File: config.mk
export PLATFORM = asap7
export DESIGN_NAME = uart_tx_arbiter
export DESIGN_NICKNAME = d
export VERILOG_FILES = /design/src/rtl/uart_pkg.sv /design/src/rtl/rr_arbiter.sv /design/src/rtl/uart_tx_arbiter.sv
export SDC_FILE = /design/constraint.sdc
export NUM_CORES = 1
export LEC_CHECK = 0
export ABC_AREA = 0
export BUFFER_PORTS_ARGS = -buffer_cell BUFx2_ASAP7_75t_R
export CAP_MARGIN = 10
export CORE_ASPECT_RATIO = 0.8
export CORE_MARGIN = 1.2
export CORE_UTILIZATION = 45
export CORNER = BC
export DETAILED_ROUTE_END_ITERATION = 6
export HOLD_SLACK_MARGIN = 5.0
export PLACE_DENSITY = 0.71
export SLEW_MARGIN = 40
export SYNTH_ARGS = -nofsm -noshare
export SYNTH_HDL_FRONTEND = slang
export SYNTH_SLANG_ARGS = --single-unit
File: constraint.sdc
# times in ps, capacitances in fF
create_clock -name clk -period 312 [get_ports clk]
set_input_delay 0 -clock clk [delete_from_list [all_inputs] [get_ports clk]]
set_output_delay 0 -clock clk [all_outputs]
set_load 5 [all_outputs]
File: src/rtl/uart_pkg.sv
// Shared definitions for the UART controllers: frame-scheduler state encoding and
// a width helper that never returns less than one bit.
package uart_pkg;

    typedef enum logic [1:0] {
        ST_IDLE      = 2'd0,
        ST_START     = 2'd1,
        ST_WAIT_BUSY = 2'd2,
        ST_WAIT_DONE = 2'd3
    } state_e;

    function automatic int clog2_min1(input int n);
        int w;
        w = 1;
        for (int i = 1; i < 31; i++) begin
            if ((1 << i) < n) begin
                w = i + 1;
            end
        end
        return w;
    endfunction

endpackage

File: src/rtl/rr_arbiter.sv
// Combinational round-robin pick: the first asserted request strictly after the
// pointer position (wrapping), reported as a one-hot grant and a binary index.
module rr_arbiter
    import uart_pkg::*;
#(
    parameter int N_REQ = 4,
    parameter int IDW   = clog2_min1(N_REQ)
) (
    input  logic [N_REQ-1:0] req,
    input  logic [IDW-1:0]   ptr,
    input  logic             en,
    output logic [N_REQ-1:0] grant,
    output logic [IDW-1:0]   idx
);

    logic [IDW-1:0] cand;

    // Walk from the farthest candidate to the nearest so the nearest one wins.
    always_comb begin
        grant = '0;
        idx   = '0;
        cand  = '0;
        for (int k = N_REQ; k >= 1; k--) begin
            cand = IDW'((int'(ptr) + k) % N_REQ);
            if (en && req[cand]) begin
                grant       = '0;
                grant[cand] = 1'b1;
                idx         = cand;
            end
        end
    end

endmodule

File: src/rtl/uart_tx_arbiter.sv
// Round-robin scheduler sharing one UART transmitter among N_REQ byte sources.
// Optional transmitter no-response timeout is enabled by defining UART_ARB_TIMEOUT_EN.
module uart_tx_arbiter
    import uart_pkg::*;
#(
    parameter int  N_REQ          = 4,
    parameter int  DATA_LEN       = 8,
    parameter int  TIMEOUT_CYCLES = 1_000_000,
    localparam int IDW            = clog2_min1(N_REQ)
) (
    input  logic                      clk,
    input  logic                      rst,
    input  logic [N_REQ-1:0]          req_valid,
    input  logic [N_REQ*DATA_LEN-1:0] req_data,
    output logic [N_REQ-1:0]          req_ready,
    output logic [DATA_LEN-1:0]       tx_data,
    output logic                      tx_start,
    input  logic                      tx_empty,
    output logic [IDW-1:0]            grant_id,
    output logic                      busy,
    output logic                      timeout_err
);

    localparam int             CNT_W   = (TIMEOUT_CYCLES > 2) ? $clog2(TIMEOUT_CYCLES) : 1;
    localparam logic [IDW-1:0] PTR_RST = IDW'(N_REQ - 1);

    state_e                state_q, state_d;
    logic [IDW-1:0]        ptr_q, ptr_d;
    logic [DATA_LEN-1:0]   tx_data_q, tx_data_d;
    logic [IDW-1:0]        grant_id_q, grant_id_d;
    logic                  tx_start_q, tx_start_d;
    logic                  timeout_err_q, timeout_err_d;
    logic                  arb_en;
    logic [N_REQ-1:0]      win_onehot;
    logic [IDW-1:0]        win_idx;
    logic [DATA_LEN-1:0]   lane [N_REQ];

`ifdef UART_ARB_TIMEOUT_EN
    localparam logic [CNT_W-1:0] CNT_LAST = CNT_W'(TIMEOUT_CYCLES - 1);
    logic [CNT_W-1:0] cnt_q, cnt_d;
`else
    logic [CNT_W-1:0] unused_cnt;
    assign unused_cnt = '0;
`endif

    for (genvar g = 0; g < N_REQ; g++) begin : g_lane
        assign lane[g] = req_data[g*DATA_LEN +: DATA_LEN];
    end

    // Arbitration is only live in IDLE with the transmitter free, and never in reset.
    assign arb_en = rst && (state_q == ST_IDLE) && tx_empty;

    rr_arbiter #(
        .N_REQ (N_REQ),
        .IDW   (IDW)
    ) u_rr (
        .req   (req_valid),
        .ptr   (ptr_q),
        .en    (arb_en),
        .grant (win_onehot),
        .idx   (win_idx)
    );

    always_comb begin
        state_d       = state_q;
        ptr_d         = ptr_q;
        tx_data_d     = tx_data_q;
        grant_id_d    = grant_id_q;
        tx_start_d    = 1'b0;
        timeout_err_d = 1'b0;
`ifdef UART_ARB_TIMEOUT_EN
        cnt_d         = cnt_q;
`endif
        unique case (state_q)
            ST_IDLE: begin
                if (|win_onehot) begin
                    tx_data_d  = lane[win_idx];
                    grant_id_d = win_idx;
                    ptr_d      = win_idx;
                    tx_start_d = 1'b1;
                    state_d    = ST_START;
                end
            end
            ST_START: begin
                state_d = ST_WAIT_BUSY;
`ifdef UART_ARB_TIMEOUT_EN
                cnt_d   = '0;
`endif
            end
            ST_WAIT_BUSY: begin
                if (!tx_empty) begin
                    state_d = ST_WAIT_DONE;
`ifdef UART_ARB_TIMEOUT_EN
                end else if (cnt_q == CNT_LAST) begin
                    // Transmitter never picked the byte up: drop it and free the line.
                    state_d       = ST_IDLE;
                    timeout_err_d = 1'b1;
                end else begin
                    cnt_d = cnt_q + 1'b1;
`endif
                end
            end
            ST_WAIT_DONE: begin
                if (tx_empty) begin
                    state_d = ST_IDLE;
                end
            end
            default: state_d = ST_IDLE;
        endcase
    end

    always_ff @(posedge clk) begin
        if (!rst) begin
            state_q       <= ST_IDLE;
            ptr_q         <= PTR_RST;
            tx_data_q     <= '0;
            grant_id_q    <= '0;
            tx_start_q    <= 1'b0;
            timeout_err_q <= 1'b0;
`ifdef UART_ARB_TIMEOUT_EN
            cnt_q         <= '0;
`endif
        end else begin
            state_q       <= state_d;
            ptr_q         <= ptr_d;
            tx_data_q     <= tx_data_d;
            grant_id_q    <= grant_id_d;
            tx_start_q    <= tx_start_d;
            timeout_err_q <= timeout_err_d;
`ifdef UART_ARB_TIMEOUT_EN
            cnt_q         <= cnt_d;
`endif
        end
    end

    assign req_ready   = win_onehot;
    assign tx_data     = tx_data_q;
    assign tx_start    = tx_start_q;
    assign grant_id    = grant_id_q;
    assign busy        = (state_q != ST_IDLE);
    assign timeout_err = timeout_err_q;

endmodule
Word-level counts from Yosys, hierarchy flattened
Index checks and enable logic that the tools add are counted.

word-level totals
  output and inout bits = 17
  memories kept = 0
  latch bits = 0
  input port bits = 39
  memory bits (writable) = 0
  bits in read-only memories = 0
  logic and storage cells = 73
  register bits = 15

operators by class
  multipliers = 0
  bitwise logic cells = 1
  magnitude comparators = 9
  shift operators = 0
  div/mod/pow operators = 0
  add/subtract/negate cells = 4
  muxes and demuxes = 32
  equality and inequality tests = 6
  reduce and logical (&&, ||, !) cells = 16

operators with widths
  cell                                                                                 number
  8-bit binary-select mux with 2-bit select                                            1
  4-bit two-way mux                                                                    4
  8-bit two-way mux                                                                    2
  2-bit two-way mux                                                                    7
  2-bit by 3-bit < comparator with 1-bit output, second input constant                 4
  1-bit logical AND                                                                    10
  1-bit two-way mux                                                                    9
  1-bit binary-select mux with 2-bit select                                            4
  1-bit demux with 2-bit select                                                        4
  2-bit by 1-bit greater-or-equal comparator with 1-bit output, second input constant  4
  2-bit one-hot mux with 4 select lines                                                1
  2-bit by 1-bit adder with 2-bit output, second input constant                        2
  2-bit adder, second input constant                                                   2
  2-bit == test, second input constant                                                 2
  2-bit != test, second input constant                                                 2
  2-bit AND reduction                                                                  2
  4-bit OR reduction                                                                   1
  3-bit greater-or-equal comparator, second input constant                             1
  2-bit NOT with 3-bit output                                                          1
  3-bit AND reduction                                                                  1
  2-bit by 1-bit == test with 1-bit output, second input constant                      1
  2-bit zero test                                                                      1
  2-bit by 1-bit != test with 1-bit output, second input constant                      1
  2-bit nonzero test                                                                   1

Depth between registers and ports, before layout
Gate-level depths: netlist of run 1.

  depth in word-level cells = 12
  mapped depth = 10
  mapped depth without buffers = 7

By module
Synthesis of run 1 repeated with hierarchy kept, for this count alone.

second synthesis, totals
  cell total of the unflattened synthesis = 191
  area total of the unflattened synthesis = 23.168 µm²

by module, submodules not included
  module           cells an instance  area an instance (µm²)  seq. area each (µm²)  instances
  uart_tx_arbiter  107                14.595                  4.374                 1
  rr_arbiter       84                 8.573                   0.000                 1

Worst setup path after synthesis of run 1
No wires, ideal clock.

  path kind = register -> register
  from = register state_q[1]
  to = register tx_data_q[0] (netlist: tx_data[0])
  stages on the path, launching flop included = 10
  arrival = 244.7 ps
  period minus slack after synthesis = 260.0 ps
  path slack = 52.0 ps
  data required time = 296.8 ps
  library setup time = 15.2 ps
  path buffers = 3
  cells stage by stage = DFFHQNx1 > NAND2x2 > OR3x2 > BUFx6f > AO221x2 > BUFx6f > AOI211x1 > BUFx6f > AND5x1 > AO211x2

between the ends
  word-level cells in the longest chain between the ends = 12
  elaborated cells on any way between the ends = 21
  classes of those cells = mux: 11; bitwise: 1; reduce/logical: 9

RTL lines
  what                                                   line                                          RTL
  start, declared                                        uart_tx_arbiter.sv:27                         state_e state_q, state_d;
  start signal, assigned                                 uart_tx_arbiter.sv:124                        state_q <= state_d;
  2-bit zero test *                                      uart_tx_arbiter.sv:51, uart_tx_arbiter.sv:74
  1-bit logical AND (2 in series)                        uart_tx_arbiter.sv:51                         assign arb_en = rst && (state_q == ST_IDLE) && tx_empty;
  1-bit logical AND                                      rr_arbiter.sv:25                              if (en && req[cand]) begin
  2-bit two-way mux (4 in series)                        rr_arbiter.sv:25
  2-bit NOT with 3-bit output (implied by the code)      uart_tx_arbiter.sv:77                         tx_data_d = lane[win_idx];
  8-bit binary-select mux with 2-bit select              uart_tx_arbiter.sv:77
  8-bit two-way mux (implied by the code) (2 in series)  uart_tx_arbiter.sv:77
  end signal, assigned                                   uart_tx_arbiter.sv:126                        tx_data_q <= tx_data_d;
  end, declared                                          uart_tx_arbiter.sv:29                         logic [DATA_LEN-1:0] tx_data_q, tx_data_d;

Every way passes the cells marked *; elsewhere a longest branch is shown, timed or not. The select of a mux whose other input is x is not followed.
A chain may end at the register's enable or synchronous reset.

Worst setup path in the final report of run 1
  from = register ptr_q[0]
  to = register tx_data_q[4] (netlist: tx_data[4])

between the ends
  word-level cells in the longest chain between the ends = 12
  elaborated cells on any way between the ends = 50
  classes of those cells = add/sub: 4; order compare: 8; mux: 27; bitwise: 1; reduce/logical: 10

RTL lines
  what                                                                                                    line                    RTL
  start, declared                                                                                         uart_tx_arbiter.sv:28   logic [IDW-1:0] ptr_q, ptr_d;
  start signal, assigned                                                                                  uart_tx_arbiter.sv:125  ptr_q <= ptr_d;
  parallel branches: the longest is 12 deep, another holds 2-bit by 3-bit < comparator with 1-bit output  -

Parallel ways; which one is timed is not known. The select of a mux whose other input is x is not followed.

==> results.tsv, run 1 <==
stage	metric	value	unit
synth	synth_area	32.8	um^2
sta	drv_slew	0	
worst_setup_path	required	345	ps
job	cap_violations	0	
detailed_routing	drc_errors	0	
worst_setup_path	cp_max_fo	16	
sta	holdWs	5.77	ps
synth	synth.distinct_cells	34	
outcome	outcome	finished clean	
placed_design	dp_cells	377	
synth	synth_nets	325	
floorplanning	die-area	120	um^2
worst_setup_path	worstPathArrival	312	ps
layout	area_growth	14.4	%
detailed_routing	wl_m3	355	um
layout	fin_cells	384	
clock_tree	cts.sinks	15	
worst_hold_path	hold_path.startpoint	tx_empty	
detailed_routing	wl	838	um
floorplanning	rows	27	
pwr	leakagePower	22.9	nW
synth	ys_top_cells_by_area	DFFHQNx1, OA211x2, OA221x2	
sta	setup_violations	0	
detailed_routing	dr.pass1.iters	4	
sta	hold_viol_final	0	
detailed_routing	drt-vias-per-instance	7.85	
global_routing	grt_pass1_wl	1300	um
worst_setup_path	startpoint_type	flop	
sta	fin_worst_skew	2.14	ps
layout	utilization	54.2	%
clock_tree	cts_buffers	3	
pwr	power_density	20900	mW/mm^2
clock_tree	clock_latency	33	ps
detailed_routing	dr_wl_m4	122	um
detailed_routing	wl_per_cell	2.18	um
sta	rsz0062_at_grt	no	
layout	layout_common_cells	BUFx2, INVx1, OR3x1	
floorplanning	top_level_ports	56	
synth	ys_ff_latch	15	
clock_tree	clk_pin_slew_worst_paths	21	ps
floorplanning	core	69.3	um^2
sta	fmax	3580	MHz
synth	synth_area_leader_cell	DFFHQNx1	
sta	min_period	279	ps
pwr	total_power	0.000784	W
sta	worstMarginPinSlew	124	ps
global_routing	grt_max_degree	29	
clock_tree	cts_resized	0	
synth	ys_warn_count	1	
sta	finalSetupTns	0	ps
layout	drive_above_1_share	50.0	%
synth	synth_cells	286	
synth	avgSynthCellArea	0.115	um^2
clock_tree	cts_setup_buffers	0	
global_routing	grtUsageTotal	8.29	%
detailed_routing	num_vias	3014	
layout	final_common_cell	BUFx2	
worst_setup_path	rr_startpoint	ptr_q[0]$_SDFFE_PN1P_	
worst_setup_path	rr_worst_depth	7	
global_routing	grt_pass1_vias	2650	
worst_hold_path	hp-class	in2reg	
layout	antenna_cells	0	
synth	ys_seq_area_share	13.3	%
placed_design	port-buffer-count	54	
global_routing	gr-total-overflow	0	
sta	finalCritPeriodShare	89.5	%
worst_setup_path	crit_path_end_kind	flop	
detailed_routing	drt.antenna.violating_nets	0	
pwr	ir_worst_vdd	6.42	mV
clock_tree	cts_tree	done	
detailed_routing	dr.first_iter.drc_count	114	
worst_setup_path	worstSetupPathType	reg2reg	
synth	synth_top_area_share	13.3	%
floorplanning	die_x	12.0	um
clock_tree	clockRootBuffer	BUFx2	
worst_hold_path	min_to	state_q[0]$_SDFFE_PN0P_	
worst_setup_path	rrSetupSlack	33	ps
detailed_routing	wl_m2	329	um
worst_hold_path	whs_path_depth	4	
placed_design	place_congestion	0.562	
clock_tree	cts.path.max_buffers	2	
layout	nets	370	
worst_setup_path	r2r-end	tx_data[4]$_SDFFE_PN0P_	
clock_tree	h-tree-depth	1	
placed_design	dp.final_hpwl	614	um
sta	slew_headroom	61.2	%
floorplanning	start_util	47.4	%
floorplanning	fp.dieH	10.0	um
per-layer routing:
metal / track usage, % / vias up / share of wire (%)
M2: 21.4 / 1589 / 39
M4: 3.27 / 28 / 15
M3: 13.9 / 232 / 42
M5: 1.93 / 0 / 3.5
M7: 0 / - / 0
M1: - / 1165 / -
M6: 0 / 0 / 0
power breakdown:
group          internal (W)  leakage, nW  switching, W  total (W)
sequential         0.000120         2.36     0.0000162   0.000136
clock             0.0000346        0.359     0.0000256  0.0000602
combinational      0.000262         20.2      0.000325   0.000587
total              0.000417         22.9      0.000366   0.000784
metrics by stage:
step	worst slack (ps)	cell area (um^2)
global placement	38.8	36.9
CTS	34.8	37.6
global route	21.5	37.6
floorplan	52.0	32.8
detailed placement	34.5	36.9
finish	32.7	37.6
worst max-delay path by stage:
stage | from | endpoint | slack [ps] | depth (start not counted)
2_1_floorplan | state_q[1]$_SDFFE_PN0P_ | tx_data[0]$_SDFFE_PN0P_ | 52 | 9
3_3_place_gp | ptr_q[0]$_SDFFE_PN1P_ | tx_data[4]$_SDFFE_PN0P_ | 39 | 7
3_5_place_dp | ptr_q[0]$_SDFFE_PN1P_ | tx_data[4]$_SDFFE_PN0P_ | 34 | 7
4_1_cts | ptr_q[0]$_SDFFE_PN1P_ | tx_data[4]$_SDFFE_PN0P_ | 35 | 7
5_1_grt | ptr_q[0]$_SDFFE_PN1P_ | tx_data[4]$_SDFFE_PN0P_ | 21 | 7
6_report | ptr_q[0]$_SDFFE_PN1P_ | tx_data[4]$_SDFFE_PN0P_ | 33 | 7
worst max-delay path: stages (launching register included):
cell	delay (ps)
DFFHQNx1	58
INVx2	24
AOI211x1	18
AOI21x1	35
AOI21x1	53
OA221x2	43
OA211x2	24
AO211x2	18
synth_stat cells:
master / instances
INVx1: 37
OR3x1: 36
OA211x2: 35
BUFx2: 19
NAND2x1: 17
OA221x2: 16
AO21x1: 15
DFFHQNx1: 15
AND2x2: 11
AND5x1: 9
AO211x2: 8
OA22x2: 8
AND3x1: 7
AND4x1: 7
BUFx3: 6
AOI21x1: 5
AOI211x1: 4
OA21x2: 4
OR2x2: 4
BUFx6f: 3
OAI21x1: 3
AO221x1: 2
BUFx4f: 2
INVx2: 2
NOR2x1: 2
AO221x2: 1
AO22x1: 1
AO32x1: 1
AOI221x1: 1
NAND2x2: 1
OAI22x1: 1
OR3x2: 1
OR4x1: 1
TIELOx1: 1
timing repair:
| action | CTS | global route |
|---|---|---|
| setup endpoints to repair | 0 | 0 |
| hold buffers | 3 | 0 |
| hold endpoints to repair | 3 | 0 |
sequential cells by signal (all words and copies together) (netlist names):
register / cells
tx_data: 8
grant_id: 2
tx_start: 1
ptr_q: 2
state_q: 2
layout make-up:
| class | count | area (um^2) |
|---|---|---|
| Timing Repair Buffer | 70 | 5.29 |
| Inverter | 39 | 1.74 |
| Fill cell | 372 | 31.7 |
| Multi-Input combinational cell | 201 | 24.1 |
| Tie cell | 1 | 0.0437 |
| Tap cell | 54 | 1.57 |
| Sequential cell | 15 | 4.37 |
| Clock buffer | 4 | 0.452 |
kinds of logic after synthesis:
| kind of cell | synth area share [%] |
|---|---|
| compound gates | 46.4 |
| buf+inv | 13.1 |
| flops | 13.3 |
| other cells | 0.133 |
| simple gates | 27.0 |
No activity file was read; power rests on OpenSTA's default activity.
==> run 2: changes to the inputs <==
ABC_AREA = 1   (was 0)
PLACE_DENSITY = 0.73   (was 0.71)
==> results.tsv, run 2 <==
stage	metric	value	unit
outcome	outcome	finished clean	
layout	utilization	61.5	%
sta	hold_viol_final	0	
global_routing	grt_pass1_wl	959	um
placed_design	place_congestion	0.537	
detailed_routing	drt.antenna.violating_nets	0	
global_routing	gr-total-overflow	0	
placed_design	port-buffer-count	54	
global_routing	grt_max_degree	14	
clock_tree	cts.path.max_buffers	2	
clock_tree	h-tree-depth	1	
synth	synth_commonest_cells	INVx1, NAND2x1, NOR2x1, OAI21x1, AOI21x1	
clock_tree	cts_setup_buffers	0	
layout	largest_reg_flops	8	
worst_setup_path	crit_path_end_kind	flop	
sta	drv_slew	0	
pwr	power_density	23500	mW/mm^2
detailed_routing	dr.first_iter.drc_count	55	
clock_tree	cts_buffers	3	
global_routing	grt_pass1_vias	2094	
worst_setup_path	rr_startpoint	ptr_q[0]$_SDFFE_PN1P_	
sta	finalSetupTns	0	ps
floorplanning	die_x	11.0	um
synth	synth_cells	251	
detailed_routing	wl	583	um
layout	drive_above_1_share	34.7	%
worst_hold_path	hold_path.startpoint	req_data[29]	
floorplanning	die-area	102	um^2
floorplanning	start_util	48.1	%
worst_setup_path	worstPathArrival	328	ps
clock_tree	clock_latency	34	ps
clock_tree	cts_tree	done	
sta	fin_worst_skew	3.65	ps
floorplanning	rows	24	
layout	final_common_cell	BUFx2	
floorplanning	core	55.3	um^2
placed_design	dp.final_hpwl	468	um
worst_setup_path	startpoint_type	flop	
layout	nets	374	
floorplanning	fp.dieH	9.28	um
sta	min_period	299	ps
layout	seqCellArea	4.39	um^2
worst_setup_path	worstSetupPathType	reg2reg	
sta	setup_violations	0	
layout	area_growth	27.9	%
layout	n_fill_cell	310	
clock_tree	clk_pin_slew_worst_paths	25	ps
pwr	ir_worst_vdd	6.88	mV
synth	avgSynthCellArea	0.106	um^2
detailed_routing	dr.pass1.iters	3	
sta	fmax	3350	MHz
job	cap_violations	0	
sta	slew_headroom	81.6	%
detailed_routing	num_vias	2220	
synth	synth_top_area_share	16.4	%
worst_setup_path	crit_start	ptr_q[0]$_SDFFE_PN1P_	
synth	ys_top_cells_by_area	DFFHQNx1, OAI21x1, NAND2x1	
worst_setup_path	required	341	ps
synth	ys_seq_area_share	16.4	%
layout	multiInputGateArea	18.5	um^2
global_routing	grtUsageTotal	7.16	%
synth	async_flop_share	0	%
sta	worstMarginPinSlew	58.8	ps
worst_hold_path	hp-class	in2reg	
detailed_routing	drt-vias-per-instance	5.81	
synth	synth_nets	290	
layout	layout_common_cells	BUFx2, INVx1, NAND2x1	
sta	finalCritPeriodShare	95.7	%
clock_tree	clockRootBuffer	BUFx2	
layout	antenna_cells	0	
sta	holdWs	5.60	ps
synth	synth_area	26.6	um^2
floorplanning	top_level_ports	56	
synth	synth_area_leader_cell	DFFHQNx1	
clock_tree	cts.sinks	15	
worst_setup_path	cp_max_fo	10	
pwr	leakagePower	21.2	nW
detailed_routing	drc_errors	0	
synth	ys_warn_count	1	
synth	synth.distinct_cells	24	
detailed_routing	wl_per_cell	1.53	um
sta	rsz0062_at_grt	no	
synth	ys_ff_latch	15	
synth	synth-main-ff-cell	DFFHQNx1	
==> run 2: cell count changes in the layout (fill, tap and decap cells not counted), moves of 9 or more <==
cell,before,now
OR3x1,36,0
NOR2x1,2,37
OA211x2,35,0
OAI21x1,3,36
NAND2x1,17,42
BUFx2,60,82
AOI21x1,5,24
OA221x2,16,0
AND5x1,9,0
==> run 2: cell type report <==
| type | count | share of cell area (%) |
|---|---|---|
| Timing Repair Buffer | 89 | 19.5 |
| Inverter | 50 | 7.12 |
| Clock buffer | 4 | 1.93 |
| Multi-Input combinational cell | 175 | 54.3 |
| Tap cell | 48 | 4.12 |
| Tie cell | 1 | 0.129 |
| Sequential cell | 15 | 12.9 |
==> run 2: final timing paths <==
kind	end	slack [ps]	depth (start not counted)
max	tx_data[0]$_SDFFE_PN0P_	13	14
min	tx_data[5]$_SDFFE_PN0P_	6	7
max reg2reg	tx_data[0]$_SDFFE_PN0P_	13	14
min reg2reg	tx_data[5]$_SDFFE_PN0P_	46	3
==> run 2: power breakdown <==
| group | internal (W) | switching, W |
|---|---|---|
| Sequential | 0.000125 | 0.0000162 |
| Clock | 0.0000554 | 0.0000277 |
| Combinational | 0.000199 | 0.000376 |
| Total | 0.000379 | 0.000420 |
==> run 2: stage by stage <==
stage	worst slack, ps	total power (W)	cell area [um^2]	std cells
CTS	10.3	0.000799	34.0	382
finish	13.5	0.000799	34.0	382
global placement	20.4	0.000692	31.5	353
detailed placement	18.3	0.000695	31.5	353
global route	0.732	0.000832	34.0	382
floorplan	43.9	0.000624	26.6	251
==> run 2: logic make-up after synthesis <==
family | after synthesis | synth area share [%]
other cells | 1 | 0.164
simple gates | 101 | 36.8
xor+xnor | 1 | 0.658
compound gates | 73 | 32.0
flops | 15 | 16.4
buf+inv | 60 | 14.0
==> run 2: layer usage <==
layer  GRT usage (%)  wire length (um)  vias to the layer above  share of wire, %
M1                 -                 -                      942                 -
M2              17.7               242                     1098                42
M3              12.4               251                      146                43
M4              1.99                53                       34               9.1
M5              2.85                35                        0               6.0
M6                 0                 0                        0                 0
M7                 0                 0                        -                 0
==> run 2: repair_timing <==
item | in CTS | in global routing
endpoints found under the hold margin | 13 | 0
gates resized for setup | 0 | 2
endpoints found under the setup margin | 0 | 7
hold buffers | 25 | 0
==> run 2: worst max-delay path, cell delays in order, from the launching register on <==
cell and delay, ps:
DFFHQNx2 60, BUFx3 27, NAND2x1 20, AOI21x1 12, OAI21x1 17, BUFx3 21
NAND2x1 11, NOR2x1 12, OAI21x1 15, NAND2x1 17, NOR2x2 18, NAND2x2 26
OAI21x1 12, NOR2x1 8, BUFx2 13
==> run 3: changes to the inputs <==
BUFFER_PORTS_ARGS = unset   (was -buffer_cell BUFx2_ASAP7_75t_R)
DONT_BUFFER_PORTS = 1   (was unset)
PLACE_DENSITY = 0.64   (was 0.73)
REMOVE_ABC_BUFFERS = 1   (was unset)
==> results.tsv, run 3 (same netlist as run 2, synthesis figures left out) <==
stage	metric	value	unit
outcome	outcome	finished clean	
placed_design	port-buffer-count	0	
pwr	total_power	0.000833	W
placed_design	post_dp_cell_area	27.5	um^2
pwr	p_int	0.000406	W
clock_tree	clock_latency	34	ps
detailed_routing	wl	568	um
floorplanning	start_util	48.1	%
layout	design_area	33.0	um^2
detailed_routing	wl_per_cell	1.55	um
layout	nets	358	
detailed_routing	drt.antenna.violating_nets	0	
global_routing	globalRoutem2Util	16.4	%
detailed_routing	drc_errors	0	
worst_setup_path	path_cells	BUFx6f -> INVx4 -> NAND2x1 -> NAND2x1 -> NAND2x1 -> AOI21x1 -> NOR2x1 -> NAND2x1 -> INVx2 -> NOR2x2 -> NOR2x1 -> BUFx2 -> OAI21x1 -> BUFx2 -> AOI21x1 -> NOR2x1	
worst_setup_path	startpoint_type	flop	
clock_tree	cts.sinks	15	
pwr	pwr-share-comb	73.5	%
worst_hold_path	hp-class	in2reg	
worst_setup_path	max_stage_delay	40	ps
detailed_routing	dr_wl_m4	64	um
detailed_routing	wl_m3	250	um
global_routing	top_usage_layer	M2	
floorplanning	die-area	102	um^2
floorplanning	fp.dieH	9.28	um
pwr	power_density	25200	mW/mm^2
clock_tree	cts.path.max_buffers	2	
detailed_routing	wl_m2	225	um
sta	slew_headroom	81.5	%
detailed_routing	drt-vias-per-instance	5.87	
layout	largest_reg_flops	8	
worst_setup_path	worstSetupPathType	reg2reg	
worst_setup_path	critPathSlowestCell	DFFHQNx1	
pwr	leakagePower	20.9	nW
worst_setup_path	worstPathArrival	327	ps
sta	drv_slew	0	
clock_tree	cts_resized	0	
worst_setup_path	cp_max_fo	15	
pwr	ir_worst_vdd	5.34	mV
floorplanning	core	55.3	um^2
sta	worstMarginPinSlew	59.1	ps
global_routing	gr-total-overflow	0	
global_routing	grt_pass1_wl	946	um
layout	drive_above_1_share	31.1	%
global_routing	grtUsageTotal	7.03	%
sta	min_period	299	ps
clock_tree	cts_buffers	3	
clock_tree	clockRootBuffer	BUFx2	
sta	finalCritPeriodShare	95.7	%
global_routing	grt_pass1_vias	2133	
clock_tree	clk_pin_slew_worst_paths	24	ps
placed_design	place_congestion	0.595	
floorplanning	die_x	11.0	um
pwr	swShare	51.2	%
pwr	seq_power_share	16.4	%
sta	rsz0062_at_grt	yes	
global_routing	grt_max_degree	16	
floorplanning	top_level_ports	56	
job	cap_violations	0	
sta	fmax	3350	MHz
detailed_routing	dr.first_iter.drc_count	21	
layout	antenna_cells	0	
sta	hold_viol_final	0	
sta	setup_violations	0	
global_routing	grt_use_m3	12.7	%
clock_tree	cts_tree	done	
clock_tree	h-tree-depth	1	
pwr	p_switching	0.000426	W
worst_setup_path	crit_path_end_kind	flop	
floorplanning	rows	24	
detailed_routing	num_vias	2147	
worst_setup_path	required	340	ps
layout	layout_common_cells	BUFx2, INVx1, NAND2x1	
layout	final_common_cell	BUFx2	
worst_setup_path	crit_top_cell	NAND2x1	
detailed_routing	dr.pass1.iters	2	
worst_setup_path	critPathBufInv	5	
pwr	p_clk_share	10.1	%
worst_setup_path	crit_family	simple AND/OR/NAND/NOR gates	
placed_design	dp.final_hpwl	440	um
sta	fin_worst_skew	2.55	ps
global_routing	gr-usage-m4	3.16	%
layout	area_growth	24.0	%
[run 3: cell type report]
type                       instances  area [um^2]
clock buffer                       4        0.656
fill                             320         22.3
inverter                          50         2.41
multi-input combinational        175         18.5
sequential                        15         4.37
tap                               48         1.40
tie                                1       0.0437
timing repair buffer              73         5.64
[run 3: through the flow]
step	TNS (ps)	worst slack (ps)	hold WS, ps	util, %	cells
floorplan	-355	-38.7	-0.934	-	241
global placement	0	29.0	1.64	49.8	298
detailed placement	0	25.0	1.88	49.8	298
CTS	0	10.2	5.10	58.8	361
global route	-3.94	-2.63	7.78	59.7	366
finish	0	13.5	5.87	59.7	366
[run 3: power by group through the flow]
| stage | combinational [W] | clock (W) | sequential [W] |
|---|---|---|---|
| floorplan | 0.000442 | 0 | 0.000154 |
| global placement | 0.000510 | 0 | 0.000140 |
| detailed placement | 0.000513 | 0 | 0.000140 |
| CTS | 0.000583 | 0.0000833 | 0.000137 |
| global route | 0.000642 | 0.0000860 | 0.000138 |
| finish | 0.000612 | 0.0000837 | 0.000137 |
[run 3: worst min-delay path, stage by stage]
cell and delay (ps):
BUFx2 11, NOR2x1 9, OAI21x1 7, BUFx2 13
AOI21x1 7, NOR2x1 6
[run 3: per-layer routing]
metal / part of all wire [%] / vias to the layer above
M7: 0 / -
M6: 0 / 0
M5: 4.8 / 0
M4: 11 / 27
M3: 44 / 126
M2: 40 / 1085
M1: - / 909
[run 3: worst paths after layout]
kind / start / slack, ps / cells past startpoint / to
hold / removal: req_data[23] / 6 / 6 / tx_data[7]$_SDFFE_PN0P_
hold reg to reg: state_q[0]$_SDFFE_PN0P_ / 62 / 3 / state_q[1]$_SDFFE_PN0P_
setup / recovery: ptr_q[0]$_SDFFE_PN1P_ / 13 / 16 / tx_data[7]$_SDFFE_PN0P_
setup reg to reg: ptr_q[0]$_SDFFE_PN1P_ / 13 / 16 / tx_data[7]$_SDFFE_PN0P_
[run 3: timing repair]
item                                   in CTS  in global routing
setup buffers                               0                  5
endpoints found under the hold margin      14                  0
hold buffers                               59                  0
setup endpoints to repair                   0                  8
